File: config.mk
export PLATFORM = asap7
export DESIGN_NAME = display_scan_ctrl_flat
export DESIGN_NICKNAME = d
export VERILOG_FILES = /design/src/rtl/display_scan_if.sv /design/src/rtl/display_scan_ctrl.sv /design/src/flat_wrapper.sv
export SDC_FILE = /design/constraint.sdc
export NUM_CORES = 1
export LEC_CHECK = 0
export BUFFER_PORTS_ARGS = -buffer_cell BUFx4_ASAP7_75t_R
export CELL_PAD_IN_SITES_DETAIL_PLACEMENT = 0
export CELL_PAD_IN_SITES_GLOBAL_PLACEMENT = 2
export CORE_MARGIN = 1.5
export CORE_UTILIZATION = 39
export CORNER = BC
export CTS_BUF_LIST = BUFx4_ASAP7_75t_R BUFx8_ASAP7_75t_R BUFx16f_ASAP7_75t_R
export DETAILED_ROUTE_END_ITERATION = 8
export PLACE_DENSITY = 0.89
export RECOVER_POWER = 25
export SYNTH_ARGS = -nofsm -noshare
export SYNTH_HDL_FRONTEND = slang
export SYNTH_SLANG_ARGS = --single-unit
File: constraint.sdc
# times in ps, capacitances in fF
create_clock -name clk -period 260 [get_ports clk]
set_input_delay 65 -clock clk [delete_from_list [all_inputs] [get_ports clk]]
set_output_delay 65 -clock clk [all_outputs]
set_load 10 [all_outputs]
File: src/rtl/display_scan_if.sv
// Display scan interface: bundles the scan controller's control inputs and its
// anode-decoder / segment-decoder outputs.
//   en, digits[15:0], dp_in[3:0], lzb       : panel -> controller
//   H, Sel1, Sel2, bcd_out[3:0], dp_out,
//   frame_tick                               : controller -> decoders
// master: the panel side that drives the control inputs.
// slave : the scan controller.
interface display_scan_if;
    logic        en;
    logic [15:0] digits;
    logic [3:0]  dp_in;
    logic        lzb;
    logic        H;
    logic        Sel1;
    logic        Sel2;
    logic [3:0]  bcd_out;
    logic        dp_out;
    logic        frame_tick;

    modport master (
        output en, digits, dp_in, lzb,
        input  H, Sel1, Sel2, bcd_out, dp_out, frame_tick
    );

    modport slave (
        input  en, digits, dp_in, lzb,
        output H, Sel1, Sel2, bcd_out, dp_out, frame_tick
    );
endinterface

File: src/rtl/display_scan_ctrl.sv
// Time-multiplexed scan controller for a 4-digit 7-segment display.
// Each digit slot is SCAN_DIV cycles: BLANK_CYC cycles with the anode decoder
// disabled (anti-ghosting), then the remainder with the digit shown. Digits,
// decimal points and the leading-zero-blank flag are snapshotted once per frame
// so a frame never mixes old and new values.
// Ports:
//   clk   : system clock
//   rst_n : asynchronous active-low reset
//   bus   : display_scan_if.slave (en, digits, dp_in, lzb in;
//           H, Sel1, Sel2, bcd_out, dp_out, frame_tick out)
module display_scan_ctrl #(
    parameter int SCAN_DIV  = 50000,
    parameter int BLANK_CYC = 500,
    parameter int CNT_W     = 16
) (
    input  logic          clk,
    input  logic          rst_n,
    display_scan_if.slave bus
);
    typedef enum logic [1:0] {IDLE, BLANK, SHOW} state_e;

    localparam logic [CNT_W-1:0] BLANK_LAST = CNT_W'(BLANK_CYC - 1);
    localparam logic [CNT_W-1:0] SHOW_LAST  = CNT_W'(SCAN_DIV - BLANK_CYC - 1);

    state_e           state_q, state_d;
    logic [CNT_W-1:0] cnt_q, cnt_d;
    logic [1:0]       idx_q, idx_d;
    logic [15:0]      snap_q, snap_d;
    logic [3:0]       dp_snap_q, dp_snap_d;
    logic             lzb_snap_q, lzb_snap_d;
    logic             tick_q, tick_d;

    // A slot is blanked when blanking is on and it and every slot to its left
    // hold zero; the rightmost slot always shows so "0" remains visible.
    function automatic logic lead_blank(input logic [15:0] d, input logic lz,
                                        input logic [1:0] i);
        logic r;
        r = 1'b0;
        if (lz) begin
            case (i)
                2'd0:    r = (d[15:12] == 4'd0);
                2'd1:    r = (d[15:8] == 8'd0);
                2'd2:    r = (d[15:4] == 12'd0);
                default: r = 1'b0;
            endcase
        end
        return r;
    endfunction

    always_ff @(posedge clk or negedge rst_n) begin
        if (!rst_n) begin
            state_q    <= IDLE;
            cnt_q      <= '0;
            idx_q      <= '0;
            snap_q     <= '0;
            dp_snap_q  <= '0;
            lzb_snap_q <= 1'b0;
            tick_q     <= 1'b0;
        end else begin
            state_q    <= state_d;
            cnt_q      <= cnt_d;
            idx_q      <= idx_d;
            snap_q     <= snap_d;
            dp_snap_q  <= dp_snap_d;
            lzb_snap_q <= lzb_snap_d;
            tick_q     <= tick_d;
        end
    end

    always_comb begin
        state_d    = state_q;
        cnt_d      = cnt_q;
        idx_d      = idx_q;
        snap_d     = snap_q;
        dp_snap_d  = dp_snap_q;
        lzb_snap_d = lzb_snap_q;
        tick_d     = 1'b0;
        if (!bus.en) begin
            state_d = IDLE;
            cnt_d   = '0;
            idx_d   = '0;
        end else begin
            case (state_q)
                IDLE: begin
                    state_d    = BLANK;
                    cnt_d      = '0;
                    idx_d      = '0;
                    snap_d     = bus.digits;
                    dp_snap_d  = bus.dp_in;
                    lzb_snap_d = bus.lzb;
                    tick_d     = 1'b1;
                end
                BLANK: begin
                    if (cnt_q == BLANK_LAST) begin
                        state_d = SHOW;
                        cnt_d   = '0;
                    end else begin
                        cnt_d = cnt_q + CNT_W'(1);
                    end
                end
                SHOW: begin
                    if (cnt_q == SHOW_LAST) begin
                        state_d = BLANK;
                        cnt_d   = '0;
                        idx_d   = idx_q + 2'd1;
                        // Frame boundary: new snapshot lands with slot 0's first blank cycle.
                        if (idx_q == 2'd3) begin
                            snap_d     = bus.digits;
                            dp_snap_d  = bus.dp_in;
                            lzb_snap_d = bus.lzb;
                            tick_d     = 1'b1;
                        end
                    end else begin
                        cnt_d = cnt_q + CNT_W'(1);
                    end
                end
                default: begin
                    state_d = IDLE;
                    cnt_d   = '0;
                    idx_d   = '0;
                end
            endcase
        end
    end

    logic [3:0] bcd_sel;
    logic       dp_sel;

    always_comb begin
        bcd_sel = 4'd0;
        dp_sel  = 1'b0;
        case (idx_q)
            2'd0:    begin bcd_sel = snap_q[15:12]; dp_sel = dp_snap_q[3]; end
            2'd1:    begin bcd_sel = snap_q[11:8];  dp_sel = dp_snap_q[2]; end
            2'd2:    begin bcd_sel = snap_q[7:4];   dp_sel = dp_snap_q[1]; end
            default: begin bcd_sel = snap_q[3:0];   dp_sel = dp_snap_q[0]; end
        endcase
    end

    assign bus.H          = (state_q == SHOW) && !lead_blank(snap_q, lzb_snap_q, idx_q);
    assign bus.Sel1       = idx_q[1];
    assign bus.Sel2       = idx_q[0];
    assign bus.bcd_out    = bcd_sel;
    assign bus.dp_out     = dp_sel;
    assign bus.frame_tick = tick_q;
endmodule

File: src/flat_wrapper.sv
// flat-port wrapper written by rule: the top's interface ports become plain ports
module display_scan_ctrl_flat 
#(
    parameter int SCAN_DIV  = 50000,
    parameter int BLANK_CYC = 500,
    parameter int CNT_W     = 16
)
  (clk, rst_n, bus_en, bus_digits, bus_dp_in, bus_lzb, bus_H, bus_Sel1, bus_Sel2, bus_bcd_out, bus_dp_out, bus_frame_tick);
  display_scan_if bus_i ();
  input  logic clk;
  input  logic rst_n;
  input wire logic [$bits(bus_i.en)-1:0] bus_en;
  input wire logic [$bits(bus_i.digits)-1:0] bus_digits;
  input wire logic [$bits(bus_i.dp_in)-1:0] bus_dp_in;
  input wire logic [$bits(bus_i.lzb)-1:0] bus_lzb;
  output wire logic [$bits(bus_i.H)-1:0] bus_H;
  output wire logic [$bits(bus_i.Sel1)-1:0] bus_Sel1;
  output wire logic [$bits(bus_i.Sel2)-1:0] bus_Sel2;
  output wire logic [$bits(bus_i.bcd_out)-1:0] bus_bcd_out;
  output wire logic [$bits(bus_i.dp_out)-1:0] bus_dp_out;
  output wire logic [$bits(bus_i.frame_tick)-1:0] bus_frame_tick;
  assign bus_i.en = bus_en;
  assign bus_i.digits = bus_digits;
  assign bus_i.dp_in = bus_dp_in;
  assign bus_i.lzb = bus_lzb;
  assign bus_H = bus_i.H;
  assign bus_Sel1 = bus_i.Sel1;
  assign bus_Sel2 = bus_i.Sel2;
  assign bus_bcd_out = bus_i.bcd_out;
  assign bus_dp_out = bus_i.dp_out;
  assign bus_frame_tick = bus_i.frame_tick;
  display_scan_ctrl #(.SCAN_DIV(SCAN_DIV), .BLANK_CYC(BLANK_CYC), .CNT_W(CNT_W)) u_core (.clk(clk), .rst_n(rst_n), .bus(bus_i));
endmodule
==> flow_metrics.tcl, run 1 <==
set metrics [dict create \
    clock_latency_ps 42 \
    ys_seq_elements 42 \
    initialDrtViolationCount 79 \
    synth_top_area_share_pct 50.07 \
    drc 0 \
    drive_above_1_share_pct 27.80 \
    nets 336 \
    rrSetupSlack_ps 30 \
    clkTransAtPathRegs_ps 19 \
    drtAntennaViolNets 0 \
    critical_path_class "reg -> out" \
    worst_setup_path_end_kind "output port" \
    slew_headroom_pct 55.15 \
    n_antenna_cell 0 \
    cp.required_ps 195 \
    grt.total_usage_pct 5.380 \
    setup_viol 1 \
    synth.area.top_cells "DFFASRHQNx1, AO21x1, AND3x1" \
    cts_tree "built" \
    p_per_area_nw_per_um2 13360 \
    grt-ovfl-total 0 \
    yosys-top-cells-count "DFFASRHQNx1, AO21x1, INVx1, AND3x1, NAND2x1" \
    initial_utilization_pct 41.06 \
    dieArea_um2 144.7 \
    synth.avg_cell_area_um2 0.1407 \
    start_kind "register" \
    power_leakage_nw 20.12 \
    finalSetupTns_ps -1.124 \
    hold_viol 0 \
    grt_max_degree 43 \
    dr.pass1.iters 2 \
    skew_ps 3.175 \
    arrival_ps 196 \
    post_drt_wl_per_cell_um 1.687 \
    fillers 456 \
    whs_ps 39.66 \
    layout_setup_ws_ps -1.124 \
    min_period_ps 261.1 \
    outcome "finished, violations left" \
    highest_layer "M5" \
    cts_hold_buffers 0 \
    cts-root-buf "BUFx4" \
    port-buffer-count 32 \
    cts_max_level 2 \
    drv_cap 0 \
    rows 32 \
    layout-area-overhead-vs-synth_pct 27.56 \
    routedLengthm2_um 243 \
    async_reset_ff_share_pct 100.0 \
    grt_pass1_wl_um 1041 \
    synth.cell_area_um2 31.80 \
    coreArea_um2 77.45 \
    yosysMostFrequentCell "DFFASRHQNx1" \
    rsz0062_at_grt "true" \
    critPathMaxFanout 6 \
    synth_top_area_cell "DFFASRHQNx1" \
    synth_ff_type "DFFASRHQNx1" \
    first_global_vias 2186 \
    gp_congestion 0.5059 \
    numClockSinks 42 \
    violations "setup timing" \
    m3WireLength_um 331 \
    post-route-period-util_pct 100.4 \
    drv_slew 0 \
    via_count 2255 \
    clock.fmax_mhz 3830 \
    worst_pin_slew_ps 143.5 \
    cts_buffer_depth 2 \
    fp.dieW_um 12.03 \
    ys_types 24 \
    synth_warnings 1 \
    drt_wl_total_um 636 \
    cts_made_buffers 5 \
    dpl.hpwl_um 452.9 \
    die_y_um 12.03 \
    netlist_instances 226 \
    wl_m4_um 31 \
    ir_worst_vdd_mv 3.209 \
    viasPerCell 5.981 \
    hold_class "in -> reg" \
    io_pins 33 \
    yosysSeqAreaShare_pct 50.07 \
]
-- path summary, 6_finish.rpt --
check                                 start           endpoint  cells after the start
max                         u_core.idx_q[0]              bus_H                      5
min                           bus_digits[0]   u_core.snap_q[0]                      2
max reg2reg                u_core.cnt_q[11]  u_core.snap_q[11]                      6
min reg2reg                u_core.snap_q[3]   u_core.snap_q[3]                      2
max in group asynchronous             rst_n    u_core.cnt_q[6]                      1
min in group asynchronous             rst_n   u_core.snap_q[0]                      1
-- cells in the final DEF (no fill, tap or decap), types with 6 or more instances in the layout --
master        n
DFFASRHQNx1  42
TIEHIx1      42
AO21x1       35
BUFx4        32
INVx1        30
AND3x1       29
BUFx3        15
NAND2x1      14
NOR2x1       10
BUFx6f        8
OA211x2       7
OR3x1         6
AND2x2        6
-- power breakdown --
part	leakage (nW)	switching (mW)	total, mW	internal, mW
clock	0.582	0.0792	0.146	0.0664
sequential	4.56	0.0170	0.226	0.209
combinational	15.0	0.0883	0.170	0.0815
total	20.1	0.185	0.542	0.357
-- registers in the layout, summed over array words and instances (netlist names) --
name	cells
u_core.lzb_snap_q	1
u_core.cnt_q	16
u_core.idx_q	2
u_core.bus.frame_tick	1
u_core.state_q	2
u_core.dp_snap_q	4
u_core.snap_q	16
-- logic make-up after synthesis --
family                    Yosys count  share of synthesized area, %
and+or+nand+nor                    82                         23.66
buffers and inverters              42                         6.786
AOI/OAI and AO/OA                  54                         16.83
other                               1                        0.1376
xor gates and xnor gates            5                         2.522
DFF                                42                         50.07
-- layer usage --
metal / global-route usage (%) / up-vias
M1: - / 894
M2: 11.50 / 1262
M3: 11.20 / 75
M4: 1.405 / 24
M5: 2.028 / 0
M6: 0 / 0
M7: 0 / -
-- through the flow --
step	cells	cell area (um^2)	util (%)	worst slack, ps	power (mW)
floorplan	267	33.59	-	14.25	0.3456
global placement	360	38.62	49.87	33.95	0.3869
detailed placement	360	38.62	49.87	33.08	0.3879
CTS	375	40.14	51.83	0.05324	0.5386
global route	377	40.56	52.37	-5.125	0.5601
finish	377	40.56	52.37	-1.124	0.5419
-- critical path, cell delays in order (launching register included) --
cell and delay, ps:
DFFASRHQNx1 61, AO21x1 23, OA211x2 27, INVx2 6, AND3x1 20, BUFx6f 17
-- layout make-up --
type / instances / area [um^2] / area share, %
flip-flops and latches: 42 / 15.92 / 39.25
multi-input cells: 141 / 13.68 / 33.72
repair buffers: 49 / 5.103 / 12.58
well taps: 64 / 1.866 / 4.601
tie cells: 42 / 1.837 / 4.529
inverters: 31 / 1.371 / 3.379
clock buffers: 7 / 0.7144 / 1.761
clock inverters: 1 / 0.07290 / 0.1797
-- what timing repair did --
item                       in CTS  in global routing
setup buffers                   6                  1
resized for setup               7                 12
gates cloned                    1                  1
pin swaps                       0                  3
setup endpoints to repair       6                  6
Power figures use the tool's default switching activity.
==> run 2, diff against run 1 <==
--- a/config.mk
+++ b/config.mk
@@ -5,11 +5,12 @@
 export SDC_FILE = /design/constraint.sdc
 export NUM_CORES = 1
 export LEC_CHECK = 0
+export ABC_AREA = 1
 export BUFFER_PORTS_ARGS = -buffer_cell BUFx4_ASAP7_75t_R
 export CELL_PAD_IN_SITES_DETAIL_PLACEMENT = 0
 export CELL_PAD_IN_SITES_GLOBAL_PLACEMENT = 2
 export CORE_MARGIN = 1.5
-export CORE_UTILIZATION = 39
+export CORE_UTILIZATION = 40
 export CORNER = BC
 export CTS_BUF_LIST = BUFx4_ASAP7_75t_R BUFx8_ASAP7_75t_R BUFx16f_ASAP7_75t_R
 export DETAILED_ROUTE_END_ITERATION = 8
==> flow_metrics.tcl, run 2 <==
set metrics [dict create \
    outcome "completed" \
    cp.required_ps 195 \
    dp_cells 443 \
    grt-ovfl-total 0 \
    hold_class "in -> reg" \
    synthSimpleGateAreaFrac_pct 34.63 \
    initial_utilization_pct 41.10 \
    reg2reg_from "u_core.cnt_q[7]" \
    clock_latency_ps 43 \
    min_period_ps 256.3 \
    synth_compound_area_share_pct 14.94 \
    power_leakage_nw 25.61 \
    io_pins 33 \
    power_mw 1.054 \
    worstSetupStartpoint "u_core.idx_q[0]" \
    coreArea_um2 101.4 \
    synth_ff_type "DFFASRHQNx1" \
    crit_buf_inv 2 \
    gp_congestion 0.4929 \
    fillers 569 \
    port-buffer-count 32 \
    initialDrtViolationCount 53 \
    critPathTopFamily "flip-flops" \
    drc 0 \
    via_count 2631 \
    dr.pass1.iters 4 \
    worst_setup_path_end_kind "output port" \
    drv_slew 0 \
    fin_cells 459 \
    ir_worst_vdd_mv 9.324 \
    drt_wl_total_um 749 \
    ys_types 30 \
    first_global_vias 2517 \
    numClockSinks 42 \
    critPathMaxFanout 4 \
    cts_buffer_depth 2 \
    min_from "bus_digits[12]" \
    dieArea_um2 174.5 \
    viasPerCell 5.732 \
    cts_made_buffers 5 \
    grt.total_usage_pct 5.329 \
    yosysSeqAreaShare_pct 38.20 \
    yosys-top-cells-count "NAND2x1, DFFASRHQNx1, INVx1, NOR2x1, OAI21x1" \
    critical_path_class "reg -> out" \
    p_per_area_nw_per_um2 21100 \
    fp.dieW_um 13.21 \
    layout-area-overhead-vs-synth_pct 19.83 \
    nets 408 \
    synth_warnings 1 \
    synth.cell_area_um2 41.68 \
    synthAdderAreaFrac_pct 0 \
    synth.area.top_cells "DFFASRHQNx1, NAND3x1, NAND2x1" \
    cts-root-buf "BUFx4" \
    netlist_instances 302 \
    cts_tree "built" \
    yosysMostFrequentCell "NAND2x1" \
    skew_ps 2.500 \
    synthXorXnorAreaFrac_pct 3.847 \
    setup_viol 0 \
    cts_max_level 2 \
    start_kind "register" \
    final_common_cell "NAND2x1" \
    routedLengthm2_um 303 \
    cts_hold_buffers 0 \
    die_y_um 13.21 \
    drtAntennaViolNets 0 \
    clkTransAtPathRegs_ps 19 \
    ys_seq_elements 42 \
    rsz0062_at_grt "true" \
    dpl.hpwl_um 571.9 \
    post_drt_wl_per_cell_um 1.632 \
    n_antenna_cell 0 \
    clock.fmax_mhz 3901 \
    path_cells "BUFx3, AND2x4, AO21x1, AND3x1, NOR2x1, BUFx6f" \
    slew_headroom_pct 53.56 \
    rows 37 \
    finalSetupTns_ps 0 \
    grt_max_degree 43 \
    synth_top_area_share_pct 38.20 \
    wl_m4_um 42 \
    grt_pass1_wl_um 1222 \
    reg_top3 "u_core.cnt_q: 16 flops, u_core.snap_q: 16 flops, u_core.dp_snap_q: 4 flops" \
    m3WireLength_um 380 \
    max_stage_delay_ps 55 \
    drive_above_1_share_pct 27.27 \
    synth.avg_cell_area_um2 0.1380 \
    whs_ps 40.37 \
    post-route-period-util_pct 98.58 \
    final_cell_mix "NAND2x1, DFFASRHQNx1, TIEHIx1" \
    synth_comb_area_leader "simple AND/OR/NAND/NOR gates" \
    async_reset_ff_share_pct 100.0 \
    worst_pin_slew_ps 148.6 \
    arrival_ps 191 \
    drv_cap 0 \
    synth_top_area_cell "DFFASRHQNx1" \
    hold_viol 0 \
    crit_slowest_cell "DFFASRHQNx1" \
]
## run 2: area by class of cell
class                      instances  area (um^2)  share of cell area [%]
multi-input combinational        199        22.32                   44.69
timing repair buffer              45        4.607                   9.224
sequential                        42        15.92                   31.87
tap                               74        2.158                   4.320
clock inverter                     1      0.07290                  0.1459
clock buffer                       7       0.7144                   1.430
tie                               42        1.837                   3.678
inverter                          49        2.318                   4.641
## run 2: power breakdown
part / leakage [nW] / internal [mW] / total [mW] / switching, mW
Clock: 0.582 / 0.0664 / 0.147 / 0.0809
Sequential: 4.52 / 0.289 / 0.330 / 0.0404
Combinational: 20.5 / 0.210 / 0.577 / 0.368
## run 2: worst register-to-register path, stage by stage, from the launching register on
cell         delay, ps
DFFASRHQNx1         61
INVx2               13
NOR2x1               9
NAND2x1             16
NOR2x2              11
NAND2x2             12
AOI21x1              8
BUFx3               31
NAND3x1             42
NAND2x1              9
## run 2: stage by stage
stage / utilization [%] / instance area (um^2) / setup slack [ps]
6_report: 49.25 / 49.95 / 3.683
3_3_place_gp: 47.53 / 48.20 / 29.18
3_5_place_dp: 47.53 / 48.20 / 26.14
2_1_floorplan: - / 43.48 / 41.76
4_1_cts: 49.01 / 49.70 / 1.364
5_1_grt: 49.25 / 49.95 / -2.525
## run 2: path summary, 6_finish.rpt
| path | end | slack (ps) | cells after the start |
|---|---|---|---|
| setup / recovery | bus_H | 4 | 6 |
| hold / removal | u_core.snap_q[12] | 40 | 3 |
| setup reg to reg | u_core.snap_q[8] | 43 | 9 |
| hold reg to reg | u_core.dp_snap_q[3] | 47 | 3 |
| max in group asynchronous | u_core.cnt_q[4] | 184 | 1 |
| min in group asynchronous | u_core.lzb_snap_q | 43 | 1 |
## run 2: per-layer routing
layer / up-vias / track usage, % / share of wire [%]
M1: 1067 / - / -
M2: 1449 / 11.91 / 40
M3: 96 / 10.88 / 51
M4: 19 / 1.501 / 5.6
M5: 0 / 1.588 / 2.9
M6: 0 / 0 / 0
M7: - / 0 / 0
## run 2: cells by family after synthesis
family | after synthesis
AO/OA/AOI/OAI | 54
XOR/XNOR | 10
buffers and inverters | 60
flip-flops | 42
other | 1
AND/OR/NAND/NOR | 135
## run 2: repair_timing
| action | 4_1_cts | 5_1_grt |
|---|---|---|
| pin swaps | 1 | 1 |
| gates resized for setup | 6 | 6 |
| setup buffers | 7 | 1 |
| setup endpoints to repair | 6 | 6 |
==> run 3, diff against run 2 <==
--- a/config.mk
+++ b/config.mk
@@ -10,11 +10,11 @@
 export CELL_PAD_IN_SITES_DETAIL_PLACEMENT = 0
 export CELL_PAD_IN_SITES_GLOBAL_PLACEMENT = 2
 export CORE_MARGIN = 1.5
-export CORE_UTILIZATION = 40
+export CORE_UTILIZATION = 43
 export CORNER = BC
 export CTS_BUF_LIST = BUFx4_ASAP7_75t_R BUFx8_ASAP7_75t_R BUFx16f_ASAP7_75t_R
 export DETAILED_ROUTE_END_ITERATION = 8
-export PLACE_DENSITY = 0.89
+export PLACE_DENSITY = 0.94
 export RECOVER_POWER = 25
 export SYNTH_ARGS = -nofsm -noshare
 export SYNTH_HDL_FRONTEND = slang
==> constraint.sdc (replaced) <==
# times in ps, capacitances in fF
create_clock -name clk -period 300 [get_ports clk]
set_input_delay 75 -clock clk [delete_from_list [all_inputs] [get_ports clk]]
set_output_delay 75 -clock clk [all_outputs]
set_load 10 [all_outputs]
==> flow_metrics.tcl, run 3 (synthesis results as in run 2) <==
set metrics [dict create \
    outcome "completed" \
    path_cells "INVx3, NAND2x2, INVx2, AO21x1, OA22x2, BUFx4" \
    drv_cap 0 \
    hold_viol 0 \
    swShare_pct 46.45 \
    multi_input_area_um2 22.26 \
    rsz0062_at_grt "false" \
    cts_tree "built" \
    dr.pass1.iters 2 \
    critPathTopFamily "flip-flops" \
    worst_pin_slew_ps 146.6 \
    initial_utilization_pct 43.64 \
    n_antenna_cell 0 \
    clock_latency_ps 42 \
    drv_slew 0 \
    via_count 2618 \
    power.switching_mw 0.4168 \
    crit_buf_inv 3 \
    post-route-period-util_pct 96.36 \
    min_period_ps 289.1 \
    grt_max_degree 43 \
    clkTransAtPathRegs_ps 18 \
    wl_m4_um 45 \
    fin_cells 450 \
    drt_wl_total_um 736 \
    viasPerCell 5.818 \
    min_from "u_core.dp_snap_q[2]" \
    slew_headroom_pct 54.20 \
    initialDrtViolationCount 75 \
    layout-area-overhead-vs-synth_pct 17.80 \
    highest_layer "M5" \
    reg_top3 "u_core.cnt_q: 16 flops, u_core.snap_q: 16 flops, u_core.dp_snap_q: 4 flops" \
    final_common_cell "NAND2x1" \
    gp_congestion 0.5001 \
    final_cell_mix "NAND2x1, DFFASRHQNx1, TIEHIx1" \
    clock.fmax_mhz 3459 \
    finalSetupTns_ps 0 \
    layout_setup_ws_ps 10.93 \
    arrival_ps 214 \
    coreArea_um2 95.53 \
    io_pins 33 \
    drive_above_1_share_pct 25.93 \
    ir_worst_vdd_mv 7.597 \
    max_stage_delay_ps 62 \
    dp_cells 441 \
    fp.dieW_um 12.85 \
    worst_setup_path_end_kind "output port" \
    numClockSinks 42 \
    cts_resized 0 \
    p_per_area_nw_per_um2 18270 \
    dpl_worst_slack_ps 54.18 \
    setup_viol 0 \
    drtAntennaViolNets 0 \
    dpl.hpwl_um 559.5 \
    start_kind "register" \
    reg2reg_from "u_core.cnt_q[5]" \
    seq_area_um2 15.92 \
    grt_pass1_wl_um 1210 \
    finish.instance_area_um2 49.11 \
    p_seq_share_pct 31.8 \
    fillers 509 \
    cts_hold_buffers 0 \
    rows 36 \
    drc 0 \
    post_drt_wl_per_cell_um 1.636 \
    cts_made_buffers 5 \
    cts_buffer_depth 2 \
    critPathMaxFanout 6 \
    critical_path_class "reg -> out" \
    worstSetupStartpoint "u_core.idx_q[0]" \
    cts-root-buf "BUFx4" \
    dieArea_um2 165.0 \
    grt.total_usage_pct 5.617 \
    first_global_vias 2501 \
    port-buffer-count 32 \
    crit_slowest_cell "DFFASRHQNx1" \
    hold_class "reg -> reg" \
    p_comb_share_pct 53.2 \
    cts_max_level 2 \
    dpl_cell_area_um2 48.20 \
    cp.required_ps 225 \
    pwr-share-clk_pct 14.9 \
    skew_ps 2.601 \
    power_leakage_nw 24.36 \
    die_y_um 12.85 \
    routedLengthm2_um 301 \
    m3WireLength_um 369 \
    whs_ps 46.77 \
    postCtsSetupRepairBufs 0 \
    nets 401 \
    p_int_mw 0.4805 \
    grt-ovfl-total 0 \
]
[run 3: cell count changes in the layout (fill, tap and decap cells not counted), sizes merged]
| cell | delta |
|---|---|
| BUF | -7 |
[run 3: power by group through the flow]
stage          clock [mW]  combinational [mW]  sequential [mW]
2_1_floorplan           0               0.412            0.284
3_3_place_gp            0               0.480            0.291
3_5_place_dp            0               0.481            0.291
4_1_cts             0.136               0.482            0.286
5_1_grt             0.143               0.498            0.289
6_report            0.134               0.478            0.286
[run 3: per-layer routing]
layer,up-vias,global-route usage [%]
M7,-,0
M6,0,0
M5,0,1.386
M4,19,1.708
M3,78,11.53
M2,1468,12.65
M1,1053,-
[run 3: worst paths after layout]
kind / slack, ps / cells after the start / endpoint
worst max-delay path: 11 / 6 / bus_bcd_out[0]
worst min-delay path: 47 / 3 / u_core.dp_snap_q[2]
worst max register to register: 68 / 9 / u_core.snap_q[10]
worst min register to register: 47 / 3 / u_core.dp_snap_q[2]
max in group asynchronous: 213 / 1 / u_core.cnt_q[12]
min in group asynchronous: 56 / 1 / u_core.snap_q[13]
[run 3: final cells by class]
type	instances	area share, %
Clock buffer	7	1.603
Clock inverter	1	0.1188
Inverter	49	4.721
Multi-Input combinational cell	199	45.34
Sequential cell	42	32.42
Tap cell	72	4.276
Tie cell	42	3.741
Timing Repair Buffer	38	7.779
[run 3: stage by stage]
stage / total power, mW / util, %
3_5_place_dp: 0.7717 / 50.46
4_1_cts: 0.9041 / 51.34
3_3_place_gp: 0.7707 / 50.46
5_1_grt: 0.9300 / 51.40
2_1_floorplan: 0.6960 / -
6_report: 0.8974 / 51.40
[run 3: worst register-to-register path, delay by kind of cell (launching register included)]
kind            cells  stage delay, ps
buf+inv             2              48
compound gates      1              47
flops               1              54
simple gates        6              70
